--- src/rtl/cpu_seq_pkg.sv ---
// Shared definitions for the accumulator-CPU instruction sequencer.
package cpu_seq_pkg;

    localparam int ST_W = 3;

    // Encodings are visible on the st port, so every value is pinned explicitly.
    typedef enum logic [ST_W-1:0] {
        S_RESET    = 3'd0,
        S_FETCH    = 3'd1,
        S_DECODE   = 3'd2,
        S_EXECUTE  = 3'd3,
        S_MEMWAIT  = 3'd4,
        S_HALTED   = 3'd5,
        S_STEPWAIT = 3'd6,
        S_FAULT    = 3'd7
    } state_t;

endpackage

--- src/rtl/seq_timeout_ctr.sv ---
// Data-memory wait-state counter: clears while idle, counts while enabled,
// and flags the last permitted wait cycle.
module seq_timeout_ctr #(
    parameter int TERMINAL = 16
) (
    input  logic clk,
    input  logic rst,
    input  logic i_clr,
    input  logic i_en,
    output logic o_tc
);

    localparam int CW = $clog2(TERMINAL + 1);

    logic [CW-1:0] r_cnt;

    // Cycle counter; clear has priority so every wait window starts at zero.
    // NOTE: sequential state uses non-blocking assignments so all registers see
    // the same pre-edge values regardless of block evaluation order.
    always_ff @(posedge clk or posedge rst) begin
        if (rst) begin
            r_cnt <= '0;
        end else if (i_clr) begin
            r_cnt <= '0;
        end else if (i_en) begin
            r_cnt <= r_cnt + CW'(1);
        end
    end

    assign o_tc = (r_cnt == CW'(TERMINAL - 1));

endmodule

--- src/rtl/cpu_sequencer.sv ---
// Multi-cycle sequencer for the 16-bit accumulator CPU: fetch/decode/execute
// phases, memory wait states with timeout, halt/resume, single-step and an
// instruction-retire counter.
module cpu_sequencer
    import cpu_seq_pkg::*;
#(
    parameter int MEM_TIMEOUT = 16,
    parameter int CNT_W       = 16
) (
    input  logic             clk,
    input  logic             rst,
    input  logic             run,
    input  logic             bra,
    input  logic             hlt,
    input  logic             mem_op,
    input  logic             mem_ready,
    input  logic             step_mode,
    input  logic             step_req,
    input  logic             resume,
    output logic             core_rst,
    output logic             IR_en,
    output logic             CU_en,
    output logic             mem_req,
    output logic             PC_en,
    output logic             force_inc,
    output logic             halted,
    output logic             fault,
    output logic [ST_W-1:0]  st,
    output logic [CNT_W-1:0] retired
);

    state_t           r_state;
    state_t           w_next;
    logic             r_resume;
    logic [CNT_W-1:0] r_retired;
    logic             w_tmo_tc;
    logic             w_in_memwait;
    logic             w_unused_bra;

    // bra only steers the PC mux (BADR during EXECUTE); sequencing ignores it.
    assign w_unused_bra = bra;
    assign w_in_memwait = (r_state == S_MEMWAIT);

    seq_timeout_ctr #(
        .TERMINAL (MEM_TIMEOUT)
    ) u_tmo (
        .clk   (clk),
        .rst   (rst),
        .i_clr (~w_in_memwait),
        .i_en  (w_in_memwait),
        .o_tc  (w_tmo_tc)
    );

    // State register.
    always_ff @(posedge clk or posedge rst) begin
        if (rst) begin
            r_state <= S_RESET;
        end else begin
            r_state <= w_next;
        end
    end

    // Resume flag: set when leaving HALTED, consumed by the following EXECUTE.
    always_ff @(posedge clk or posedge rst) begin
        if (rst) begin
            r_resume <= 1'b0;
        end else if ((r_state == S_HALTED) && resume) begin
            r_resume <= 1'b1;
        end else if (r_state == S_EXECUTE) begin
            r_resume <= 1'b0;
        end
    end

    // Retire counter: one count per EXECUTE cycle, wraps naturally.
    always_ff @(posedge clk or posedge rst) begin
        if (rst) begin
            r_retired <= '0;
        end else if (r_state == S_EXECUTE) begin
            r_retired <= r_retired + CNT_W'(1);
        end
    end

    // Next-state and per-phase enables, decoded only from registered state.
    // NOTE: every output of this block gets a default first, so no path can
    // leave a signal unassigned and infer a latch.
    always_comb begin
        w_next    = r_state;
        core_rst  = 1'b0;
        IR_en     = 1'b0;
        CU_en     = 1'b0;
        mem_req   = 1'b0;
        PC_en     = 1'b0;
        force_inc = 1'b0;
        halted    = 1'b0;
        fault     = 1'b0;
        case (r_state)
            S_RESET: begin
                core_rst = 1'b1;
                if (run) w_next = S_FETCH;
            end
            S_FETCH: begin
                IR_en  = 1'b1;
                w_next = S_DECODE;
            end
            S_DECODE: begin
                CU_en = 1'b1;
                if (hlt)         w_next = S_HALTED;
                else if (mem_op) w_next = S_MEMWAIT;
                else             w_next = S_EXECUTE;
            end
            S_MEMWAIT: begin
                mem_req = 1'b1;
                if (mem_ready)     w_next = S_EXECUTE;
                else if (w_tmo_tc) w_next = S_FAULT;
            end
            S_EXECUTE: begin
                PC_en     = 1'b1;
                force_inc = r_resume;
                w_next    = step_mode ? S_STEPWAIT : S_FETCH;
            end
            S_HALTED: begin
                halted = 1'b1;
                if (resume) w_next = S_EXECUTE;
            end
            S_STEPWAIT: begin
                if (step_req || !step_mode) w_next = S_FETCH;
            end
            S_FAULT: begin
                fault = 1'b1;
            end
            default: begin
                w_next = S_RESET;
            end
        endcase
    end

    assign st      = r_state;
    assign retired = r_retired;

endmodule

--- config.mk ---
export PLATFORM = ihp-sg13g2
export DESIGN_NAME = cpu_sequencer
export DESIGN_NICKNAME = d
export VERILOG_FILES = /design/src/rtl/cpu_seq_pkg.sv /design/src/rtl/seq_timeout_ctr.sv /design/src/rtl/cpu_sequencer.sv
export SDC_FILE = /design/constraint.sdc
export NUM_CORES = 1
export LEC_CHECK = 0
export BUFFER_PORTS_ARGS = -buffer_cell sg13g2_buf_2
export CAP_MARGIN = 10
export CORE_ASPECT_RATIO = 0.8
export CORE_MARGIN = 25
export CORE_UTILIZATION = 45
export CTS_CLUSTER_DIAMETER = 30
export CTS_CLUSTER_SIZE = 7
export DETAILED_ROUTE_END_ITERATION = 8
export GPL_TIMING_DRIVEN = 0
export PLACE_DENSITY_LB_ADDON = 0.08
export SLEW_MARGIN = 25
export SYNTH_ARGS = -nofsm -noshare
export SYNTH_HDL_FRONTEND = slang
export SYNTH_HIERARCHICAL = 1
export SYNTH_SLANG_ARGS = --single-unit
--- constraint.sdc ---
create_clock -name clk -period 1.3 [get_ports clk]
set_input_delay 0.26 -clock clk [delete_from_list [all_inputs] [get_ports clk]]
set_output_delay 0.26 -clock clk [all_outputs]
set_load 0.05 [all_outputs]
==> results of run 1 <==
[worst reg2reg max path: cells and delay by family (launching register included)]
family                 cells  stage delay [ns]
XOR/XNOR                   1             0.12
buffers and inverters      2             0.24
flip-flops                 1             0.22
AND/OR/NAND/NOR            3             0.52
[registers in the layout, indices dropped and copies added (netlist names)]
name,count
r_resume,1
retired,16
st,3
u_tmo/r_cnt,5
[cell type report]
class	instances	share of cell area (%)
clock buffer	5	2.52
clock inverter	3	0.567
multi-input combinational	89	33.1
inverter	12	2.58
sequential	25	42.8
timing repair buffer	53	18.4
[placed cells by master, fill, tap and decap left out, types with 6 or more instances in the layout]
| cell type | count |
|---|---|
| buf_1 | 13 |
| buf_2 | 35 |
| dfrbpq_1 | 21 |
| inv_1 | 12 |
| nand2_1 | 9 |
| nand3_1 | 6 |
| nor2_1 | 10 |
| nor3_1 | 7 |
| xnor2_1 | 13 |
| xor2_1 | 7 |
[worst max path at each step]
stage	cells after the start	endpoint	slack, ns	from
finish	6	force_inc	0.07	st[1]
CTS	7	force_inc	0.02	st[0]
global placement	5	retired[9]	0.02	st[0]
detailed placement	7	retired[9]	-0.21	st[0]
floorplan	6	force_inc	-0.09	st[1]
global route	6	force_inc	0.006	st[1]
[metal layers]
metal | wire (um) | up-vias | track usage (%)
Metal1 | - | 565 | -
Metal2 | 2560 | 436 | 11.6
Metal3 | 2060 | 10 | 7.56
Metal4 | 28 | 0 | 0
Metal5 | 0 | - | 0
[what timing repair did]
action	in CTS	in global routing
setup buffers	9	3
gates resized for setup	14	4
pin swaps	2	3
setup endpoints to repair	17	9
[cell families after synthesis]
| kind of cell | count (synthesis) |
|---|---|
| AO/OA/AOI/OAI | 12 |
| XOR/XNOR | 20 |
| buffers and inverters | 15 |
| flip-flops | 25 |
| AND/OR/NAND/NOR | 57 |
[power by group through the flow]
| stage | Sequential, W | Combinational [W] | Clock (W) |
|---|---|---|---|
| 2_1_floorplan | 0.00153 | 0.000540 | 0 |
| 3_3_place_gp | 0.00135 | 0.000992 | 0 |
| 3_5_place_dp | 0.00135 | 0.00102 | 0 |
| 4_1_cts | 0.00134 | 0.00113 | 0.000322 |
| 5_1_grt | 0.00137 | 0.00118 | 0.000350 |
| 6_report | 0.00135 | 0.00110 | 0.000312 |
[stage by stage]
| step | utilization (%) | setup TNS (ns) |
|---|---|---|
| after detailed placement | 55.8 | -1.06 |
| after CTS | 60.3 | 0 |
| after global routing | 60.5 | 0 |
| after floorplan | - | -0.0962 |
| after global placement | 54.8 | 0 |
| final | 60.5 | 0 |
==> metrics.md, run 1 <==
| Metric | Value |
|---|---|
| Cell mode on critical path | buf_8 |
| CP Cell Sequence | buf_8, nand2b_2, or2_2, inv_2, and2_2, buf_8 |
| Clock power share | 11.3% |
| Xor-xnor portion of the synthesized cell area | 12.8% |
| Starting Density | 47.7% |
| Root Buffer | buf_4 |
| Hpwl dp | 3560 um |
| Sequential Area | 0.00123 mm^2 |
| Req. time, crit path | 1.04 ns |
| RSZ-0062 raised after global routing | yes |
| Peak Freq | 814 MHz |
| First-pass GRT wire length | 7370 um |
| Hold EP | r_resume |
| Die height | 114 um |
| Unique masters post-synth | 25 |
| Area of the multi-input gates | 954 um^2 |
| Power Density | 958 mW/mm^2 |
| CP max stage delay | 0.23 ns |
| CP max-delay cell | dfrbpq_1 |
| Vias | 1,011 |
| Max VDD drop | 8470 uV |
| Simple-Gate Fraction of Synth Area | 23.4% |
| Avg Inst Size Synth | 17.6 um^2 |
| Post-synthesis sequential area ratio | 53.9% |
| DR WL/cell | 24.8 um |
| Primary FF master, synth | dfrbpq_1 |
| Detailed-route wire length | 4640 um |
| Clock transition at the registers of the reported paths | 0.05 ns |
| CP Buf/Inv Count | 3 |
| Worst r2r src | st[0] |
| Final setup viols | 0 |
| Post-synth top cells | dfrbpq_1, xnor2_1, inv_1, nor2_1, nand2_1 |
| Post-layout instance count excluding filler cells | 187 |
| CP Max Fanout | 8 |
| Hold path cells | 3 |
| Area growth, synth to finish | 26.8% |
| Drt drc | 0 |
| Layout cell share with drive strength beyond 1 | 31.6% |
| Worst Hold Class | in2reg |
| Outcome | finished clean |
| Placed cell area | 0.00265 mm^2 |
| Main combinational cell family by area after synthesis | simple AND/OR/NAND/NOR gates |
| Reg2reg path depth | 6 |
| I/O pin count | 37 |
| FF-to-FF End | retired[9] |
| Worst skew pair latency | 0.19 ns |
| Pins over their fanout limit | 0 |
| Antenna violations before repair | 0 |
| Clk sinks | 25 |
| # fillers | 257 |
| Mapped Cells | 129 |
| Hold Crit Start | resume |
| Net Sw Frac | 34.8% |
| Min Hold Slack | 0.253 ns |
| Port bufs | 35 |
| Fin crit share | 94.5% |
| Vias per inst | 5.41 |
| R2R Setup Slk | 0.08 ns |
| Pre-CTS setup slack | -0.208 ns |
| Post-Route Skew | 0.00353 ns |
| Crit path DAT | 0.97 ns |
| Number of max-cap violations | 0 |
| # rows | 16 |
| Pwr Total | 0.00276 W |
| Part of the power in registers | 49.0% |
| CTS H-Tree Depth | 2 |
| Multiplexer share of the synthesized area | 0% |
| Max Slew Vio Count | 0 |
| Kind of critical path | reg2out |
| Synth top area share | 53.9% |
| Slew @ Worst Pin | 0.240 ns |
| Drt initial violations | 52 |
| Psw | 0.000961 W |
| Antenna viol nets, final | 0 |
| TritonCTS clock tree | built |
| Synth area leader | dfrbpq_1 |
| Final worst setup slack | 0.0710 ns |
| Clock Tree Buf Depth | 2 |
| Final-report hold violation count | 0 |
| Core outline area | 0.00476 mm^2 |
| Synth Register Bits | 25 |
| Pre-Repair DR Iteration Count | 5 |
| Diodes inserted | 0 |
| Yosys warning total | 4 |
| Minimum clock period | 1.23 ns |
| Tapcells | 0 |
| Post-synth net total | 139 |
| Die X | 129 um |
| Placed insts | 170 |
| Max-slew headroom | 90.4% |
| Global Route Usage Sum | 4.68% |
| Placer congestion estimate | 0.514 |
| Synth area leaders | dfrbpq_1, xnor2_1, xor2_1 |
| Pleak | 134 nW |
| Vias in the first global route | 1,108 |
| CP Launch Type | flop |
| Internal | 0.00180 W |
| Cts bufs inserted | 5 |
| Die area | 0.0147 mm^2 |
| Family with the most delay on the worst path | simple AND/OR/NAND/NOR gates |
| GRT Residual Overflow | 0 |
| Logic gate share of total power | 39.7% |
| Finished Cell Area | 0.00288 mm^2 |
| Syn Std Cell Area | 0.00227 mm^2 |
| Critical Path End Type | output port |
| Layout Nets | 196 |
| Hold buffers post-CTS | 0 |
| Post-synthesis compound-gate area fraction | 5.03% |
| Largest net degree at the start of global routing | 9 |
| Count leader, synth | dfrbpq_1 |
(Power assumes the default switching activity.)
==> run 2: changes to the inputs <==
--- a/config.mk
+++ b/config.mk
@@ -7,9 +7,8 @@
 export LEC_CHECK = 0
 export BUFFER_PORTS_ARGS = -buffer_cell sg13g2_buf_2
 export CAP_MARGIN = 10
-export CORE_ASPECT_RATIO = 0.8
 export CORE_MARGIN = 25
-export CORE_UTILIZATION = 45
+export CORE_UTILIZATION = 50
 export CTS_CLUSTER_DIAMETER = 30
 export CTS_CLUSTER_SIZE = 7
 export DETAILED_ROUTE_END_ITERATION = 8
==> run 2 against run 1 <==
Global-route usage is essentially flat; final area shrank 1.1%; sequential power is essentially flat; clock skew grew 0.0074 ns; first-iteration DRC count grew 40%; register-to-register slack is essentially flat; cell count shrank 0.53%; clock-buffer cell count is the same; via count grew 5.5%; largest cell class unchanged.
==> metrics.md, run 2 (synthesis results as in run 1) <==
| Metric | Value |
|---|---|
| Number of max-cap violations | 0 (unchanged) |
| Crit path launch | st[2] |
| CP Max Fanout | 8 (unchanged) |
| Drt drc | 0 (unchanged) |
| CP max stage delay | 0.24 ns (about the same) |
| Crit path DAT | 1.32 ns (+0.35 ns) |
| CP max-delay cell | dfrbpq_2 |
| Port bufs | 35 (unchanged) |
| Outcome | finished clean |
| Kind of critical path | reg2reg |
| Layout cell share with drive strength beyond 1 | 31.7% (+0.17 points) |
| DR WL/cell | 24.5 um (-1.4%) |
| Hold Crit Start | resume |
| Root Buffer | buf_2 |
| Die area | 0.0138 mm^2 (-6.2%) |
| Req. time, crit path | 1.40 ns (+0.36 ns) |
| Clock power share | 9.0% (-2.3 points) |
| Power Density | 943 mW/mm^2 (-1.6%) |
| Max-slew headroom | 90.6% (+0.16 points) |
| Hold buffers post-CTS | 0 (unchanged) |
| Vias in the first global route | 1,083 (-2.3%) |
| CP Cell Sequence | nand2b_2, buf_8, nor4_2, buf_4, buf_2, nand3_1, xnor2_1 |
| Internal | 0.00174 W (-3.1%) |
| CP Launch Type | flop |
| Die X | 117 um (-9.3%) |
| Worst Hold Class | in2reg |
| CTS H-Tree Depth | 2 (unchanged) |
| GRT Residual Overflow | 0 (unchanged) |
| Metal2 Routed Length | 2390 um (-6.3%) |
| Finished Cell Area | 0.00285 mm^2 (-1.1%) |
| Detailed-route wire length | 4550 um (-1.9%) |
| Global Route Usage Sum | 4.63% (-0.047 points) |
| Net Sw Frac | 35.1% (+0.29 points) |
| Critical Path End Type | flop |
| Vias | 1,067 (+5.5%) |
| Placed insts | 170 (unchanged) |
| Pins over their fanout limit | 0 (unchanged) |
| Fin util | 66.4% (+6.0 points) |
| CP Buf/Inv Count | 3 (unchanged) |
| Worst r2r src | st[2] |
| Placed cell area | 0.00265 mm^2 (unchanged) |
| TritonCTS clock tree | built |
| Post-layout instance count excluding filler cells | 186 (-0.53%) |
| Pre-Repair DR Iteration Count | 4 (-1) |
| Max VDD drop | 20,600 uV (+140%) |
| Clock Tree Buf Depth | 2 (unchanged) |
| Final-report hold violation count | 0 (unchanged) |
| Minimum clock period | 1.23 ns (-0.00254 ns) |
| Metal4 wire len | 108 um (+290%) |
| Hpwl dp | 3430 um (-3.7%) |
| Tapcells | 0 (unchanged) |
| Clk sinks | 25 (unchanged) |
| Pre-CTS setup slack | -0.0898 ns (+0.118 ns) |
| Pleak | 107 nW (-20%) |
| Layer with the highest usage | Metal2 |
| Peak Freq | 815 MHz (+0.21%) |
| Final worst setup slack | 0.0736 ns (+0.00254 ns) |
| # fillers | 217 (-16%) |
| Vias per inst | 5.74 (+6.1%) |
| Most common cell after layout, fill and taps aside | buf_2 |
| Antenna viol nets, final | 0 (unchanged) |
| Area growth, synth to finish | 25.4% |
| Die height | 117 um (+3.4%) |
| Diodes inserted | 0 (unchanged) |
| Final setup viols | 0 (unchanged) |
| Post-Route Skew | 0.0109 ns (+0.00742 ns) |
| Metal2 Track Usage GR | 11.5% (-0.044 points) |
| Largest net degree at the start of global routing | 9 (unchanged) |
| Min Hold Slack | 0.245 ns (-0.00780 ns) |
| Family with the most delay on the worst path | simple AND/OR/NAND/NOR gates |
| Routing usage on Metal3 | 7.35% (-0.21 points) |
| Drt initial violations | 73 (+40%) |
| Antenna violations before repair | 0 (unchanged) |
| Clock transition at the registers of the reported paths | 0.08 ns (+0.03 ns) |
| Most frequent cells in the layout | buf_2, dfrbpq_1, xnor2_1 |
| Metal4 usage | 0.101% (+0.10 points) |
| Max Slew Vio Count | 0 (unchanged) |
| Cts bufs inserted | 5 (unchanged) |
| Part of the power in registers | 49.9% (+0.9 points) |
| Max reg flops | 16 (unchanged) |
| Layout Nets | 195 (-0.51%) |
| # rows | 17 (+1) |
| Starting Density | 53.0% (+5.3 points) |
| Fin crit share | 94.3% (-0.20 points) |
| Slew @ Worst Pin | 0.236 ns (-0.00406 ns) |
| First-pass GRT wire length | 7010 um (-4.9%) |
| Core outline area | 0.00429 mm^2 (-9.9%) |
| Worst skew pair latency | 0.20 ns (about the same) |
| Placer congestion estimate | 0.507 (-1.4%) |
| I/O pin count | 37 (unchanged) |
| Psw | 0.000943 W (-1.8%) |
| Metal3 wire length | 2050 um (-0.34%) |
| Logic gate share of total power | 41.0% (+1.3 points) |
-- run 2: worst reg2reg max path, stage by stage, from the launching register on --
cell      delay (ns)
dfrbpq_2        0.24
nand2b_2        0.14
buf_8           0.08
nor4_2          0.20
buf_4           0.17
buf_2           0.09
nand3_1         0.10
xnor2_1         0.10
-- run 2: power groups by stage --
stage               Combinational [W]  Sequential (W)  Clock [W]
global route                  0.00118         0.00136   0.000276
floorplan                    0.000540         0.00153          0
finish                        0.00110         0.00134   0.000243
global placement             0.000989         0.00134          0
CTS                           0.00111         0.00133   0.000254
detailed placement            0.00101         0.00135          0
-- run 2: per-stage QoR --
step	power (W)	TNS, ns
2_1_floorplan	0.00207	-0.0962
3_3_place_gp	0.00233	0
3_5_place_dp	0.00236	-0.231
4_1_cts	0.00269	0
5_1_grt	0.00282	-0.00584
6_report	0.00269	0
-- run 2: path summary, 6_finish.rpt --
kind,end,slack [ns],cells after the start
setup reg to reg,retired[8],0.07,7
setup / recovery,retired[8],0.07,7
min in group asynchronous,u_tmo/r_cnt[3],0.36,2
hold reg to reg,retired[4],0.30,1
max in group asynchronous,retired[14],0.53,4
hold / removal,r_resume,0.24,3
-- run 2: cell type report --
type / count / area [um^2] / share of cell area (%)
sequential: 25 / 1230 / 43.3
timing repair buffer: 52 / 524 / 18.4
clock inverter: 3 / 16.3 / 0.573
inverter: 12 / 78.0 / 2.74
clock buffer: 5 / 45.4 / 1.59
multi-input combinational: 89 / 951 / 33.4
-- run 2: layer usage --
metal	vias up	part of all wire, %
Metal5	-	0
Metal4	0	2.4
Metal3	22	45
Metal2	481	53
Metal1	564	-
-- run 2: repair_timing --
| action | CTS | global route |
|---|---|---|
| setup buffers | 6 | 5 |
| pin swaps | 1 | 5 |
| resized for setup | 12 | 8 |
| setup endpoints to repair | 14 | 6 |
==> run 3: changes to the inputs <==
--- a/config.mk
+++ b/config.mk
@@ -5,6 +5,7 @@
 export SDC_FILE = /design/constraint.sdc
 export NUM_CORES = 1
 export LEC_CHECK = 0
+export ABC_AREA = 1
 export BUFFER_PORTS_ARGS = -buffer_cell sg13g2_buf_2
 export CAP_MARGIN = 10
 export CORE_MARGIN = 25
==> constraint.sdc (replaced) <==
create_clock -name clk -period 1.3 [get_ports clk]
set_input_delay 0.26 -clock clk [delete_from_list [all_inputs] [get_ports clk]]
set_output_delay 0.26 -clock clk [all_outputs]
set_load 0.1 [all_outputs]
==> run 3 against run 2 <==
Worst setup slack better by 0.027 ns; critical path depth down 3; die area down 0.32%; global-route usage down 0.16 points; via count down 3.7%; power up 7.3%; clock skew down 0.0060 ns; non-clock buffer count down 10; clock-buffer cell count unchanged.
==> metrics.md, run 3 <==
| Metric | Value |
|---|---|
| Family with the most delay on the worst path | buffers and inverters |
| TritonCTS clock tree | built |
| Most common cell after layout, fill and taps aside | buf_2 |
| CP Launch Type | flop |
| Clock transition at the registers of the reported paths | 0.08 ns (about the same) |
| Post-synthesis sequential area ratio | 54.2% (+0.30 points) |
| Port bufs | 35 (unchanged) |
| Layout cell share with drive strength beyond 1 | 33.2% (+1.4 points) |
| Net Sw Frac | 43.5% (+8.4 points) |
| GRT Residual Overflow | 0 (unchanged) |
| Fin crit share | 92.2% (-2.1 points) |
| Crit path DAT | 0.94 ns (-0.38 ns) |
| Worst Hold Class | in2reg |
| Pleak | 109 nW (+1.8%) |
| Minimum clock period | 1.20 ns (-0.0273 ns) |
| Max-slew headroom | 90.8% (+0.20 points) |
| CP Max Fanout | 8 (unchanged) |
| Hpwl dp | 3340 um (-2.6%) |
| Synth top area share | 54.2% (+0.30 points) |
| Drt drc | 0 (unchanged) |
| Syn Std Cell Area | 0.00226 mm^2 (-0.56%) |
| Pwr Total | 0.00288 W (+7.3%) |
| Count leader, synth | dfrbpq_1 |
| Req. time, crit path | 1.04 ns (-0.36 ns) |
| Clock power share | 8.5% (-0.5 points) |
| Die height | 117 um (-0.16%) |
| Largest net degree at the start of global routing | 9 (unchanged) |
| Pre-Repair DR Iteration Count | 4 (unchanged) |
| Slew @ Worst Pin | 0.231 ns (-0.00508 ns) |
| Placer congestion estimate | 0.503 (-0.77%) |
| Die X | 117 um (-0.16%) |
| Placed cell area | 0.00265 mm^2 (unchanged) |
| Final setup viols | 0 (unchanged) |
| Drt initial violations | 47 (-36%) |
| Outcome | finished clean |
| First-pass GRT wire length | 6800 um (-3.1%) |
| CP max-delay cell | dfrbpq_2 |
| Unique masters post-synth | 22 (-12%) |
| Psw | 0.00126 W (+33%) |
| Post-synth net total | 153 (+10%) |
| Vias | 1,028 (-3.7%) |
| Synth area leaders | dfrbpq_1, nor2_1, inv_1 |
| Mapped Cells | 143 (+11%) |
| Clk sinks | 25 (unchanged) |
| Antenna viol nets, final | 0 (unchanged) |
| Peak Freq | 834 MHz (+2.3%) |
| Logic gate share of total power | 45.6% (+4.6 points) |
| Synth Register Bits | 25 (unchanged) |
| Vias in the first global route | 1,084 (+0.092%) |
| Root Buffer | buf_2 |
| DR WL/cell | 21.8 um (-11%) |
| CP max stage delay | 0.21 ns (-0.03 ns) |
| CTS H-Tree Depth | 2 (unchanged) |
| Max reg flops | 16 (unchanged) |
| Avg Inst Size Synth | 15.8 um^2 (-10%) |
| Power Density | 1040 mW/mm^2 (+10%) |
| Layout Nets | 202 (+3.6%) |
| Number of max-cap violations | 0 (unchanged) |
| Worst skew pair latency | 0.20 ns (about the same) |
| Starting Density | 52.7% (-0.30 points) |
| Part of the power in registers | 45.9% (-4.0 points) |
| Primary FF master, synth | dfrbpq_1 |
| Internal | 0.00163 W (-6.7%) |
| Max Slew Vio Count | 0 (unchanged) |
| Diodes inserted | 0 (unchanged) |
| Synth area leader | dfrbpq_1 |
| Global Route Usage Sum | 4.47% (-0.16 points) |
| Die area | 0.0137 mm^2 (-0.32%) |
| Yosys warning total | 4 (unchanged) |
| Finished Cell Area | 0.00277 mm^2 (-2.6%) |
| Detailed-route wire length | 4210 um (-7.4%) |
| Core outline area | 0.00429 mm^2 (unchanged) |
| I/O pin count | 37 (unchanged) |
| Post-Route Skew | 0.00498 ns (-0.00597 ns) |
| Most frequent cells in the layout | buf_2, inv_1, dfrbpq_1 |
| Clock Tree Buf Depth | 2 (unchanged) |
| Area growth, synth to finish | 22.8% |
| CP Buf/Inv Count | 3 (unchanged) |
| Post-synth top cells | dfrbpq_1, inv_1, nor2_1, nand2_1 |
| Final-report hold violation count | 0 (unchanged) |
| Antenna violations before repair | 0 (unchanged) |
| Cts bufs inserted | 5 (unchanged) |
| Critical Path End Type | output port |
| Kind of critical path | reg2out |
| Pins over their fanout limit | 0 (unchanged) |
| # rows | 17 (unchanged) |
| Tapcells | 0 (unchanged) |
| Max VDD drop | 6540 uV (-68%) |
| CP Cell Sequence | buf_2, nand3_1, inv_1, buf_4 |
| Vias per inst | 5.33 (-7.1%) |
==> run 3: cell count changes after synthesis, moves of 4 or more <==
cell / delta
nand2b_1: +4
xnor2_1: -8
nand2_2: +5
nand2_1: +4
nor2_1: +7
inv_1: +10
==> run 3: cell type report <==
type	instances	area, um^2
Multi-Input combinational cell	96	943
Fill cell	226	1510
Timing Repair Buffer	42	412
Sequential cell	25	1230
Clock buffer	5	45.4
Clock inverter	3	16.3
Inverter	22	127
==> run 3: cells by family (layout without fill, tap and decap cells) <==
kind of cell | count (synthesis) | in the layout | share of synthesized area, %
xor gates and xnor gates | 9 | 9 | 5.78
and+or+nand+nor | 74 | 74 | 29.2
buffers and inverters | 22 | 72 | 5.30
DFF | 25 | 25 | 54.2
AOI/OAI and AO/OA | 13 | 13 | 5.46
==> run 3: routing by layer <==
layer | up-vias | global-route usage (%) | routed length (um)
Metal1 | 571 | - | -
Metal4 | 0 | 0 | 34
Metal3 | 8 | 6.48 | 1700
Metal2 | 449 | 12.1 | 2480
Metal5 | - | 0 | 0
==> run 3: power groups by stage <==
| stage | sequential (W) | combinational, W | clock [W] |
|---|---|---|---|
| floorplan | 0.00173 | 0.000614 | 0 |
| global placement | 0.00136 | 0.00122 | 0 |
| detailed placement | 0.00134 | 0.00126 | 0 |
| CTS | 0.00132 | 0.00131 | 0.000257 |
| global route | 0.00134 | 0.00140 | 0.000279 |
| finish | 0.00132 | 0.00131 | 0.000246 |
==> run 3: tightest hold or removal path, delay by kind of cell <==
family,cells,cell delay (ns)
AO/OA/AOI/OAI,1,0.04
buffers and inverters,1,0.06
AND/OR/NAND/NOR,1,0.04
==> run 3: worst paths after layout <==
check	startpoint	endpoint	slack, ns	depth (start not counted)
worst max-delay path	st[1]	CU_en	0.10	4
worst min-delay path	resume	r_resume	0.24	3
worst max register to register	st[0]	retired[15]	0.17	7
worst min register to register	retired[9]	retired[9]	0.30	2
max in group asynchronous	rst	retired[4]	0.55	4
min in group asynchronous	rst	u_tmo/r_cnt[3]	0.36	2
==> run 3: repair_timing <==
item / CTS / global route
setup buffers: 2 / 0
pin swaps: 1 / 0
hold buffers: 0 / 0
setup endpoints to repair: 4 / 3
gates resized for setup: 6 / 2
==> run 3: stage by stage <==
step,TNS (ns),setup slack [ns],std cells,hold slack [ns],utilization [%]
2_1_floorplan,-4.91,-0.334,143,0.291,-
3_3_place_gp,0,0.160,178,0.273,61.1
3_5_place_dp,0,0.157,183,0.284,61.9
4_1_cts,0,0.0294,193,0.229,64.5
5_1_grt,-0.00609,-0.00609,193,0.235,64.7
6_report,0,0.101,193,0.238,64.7
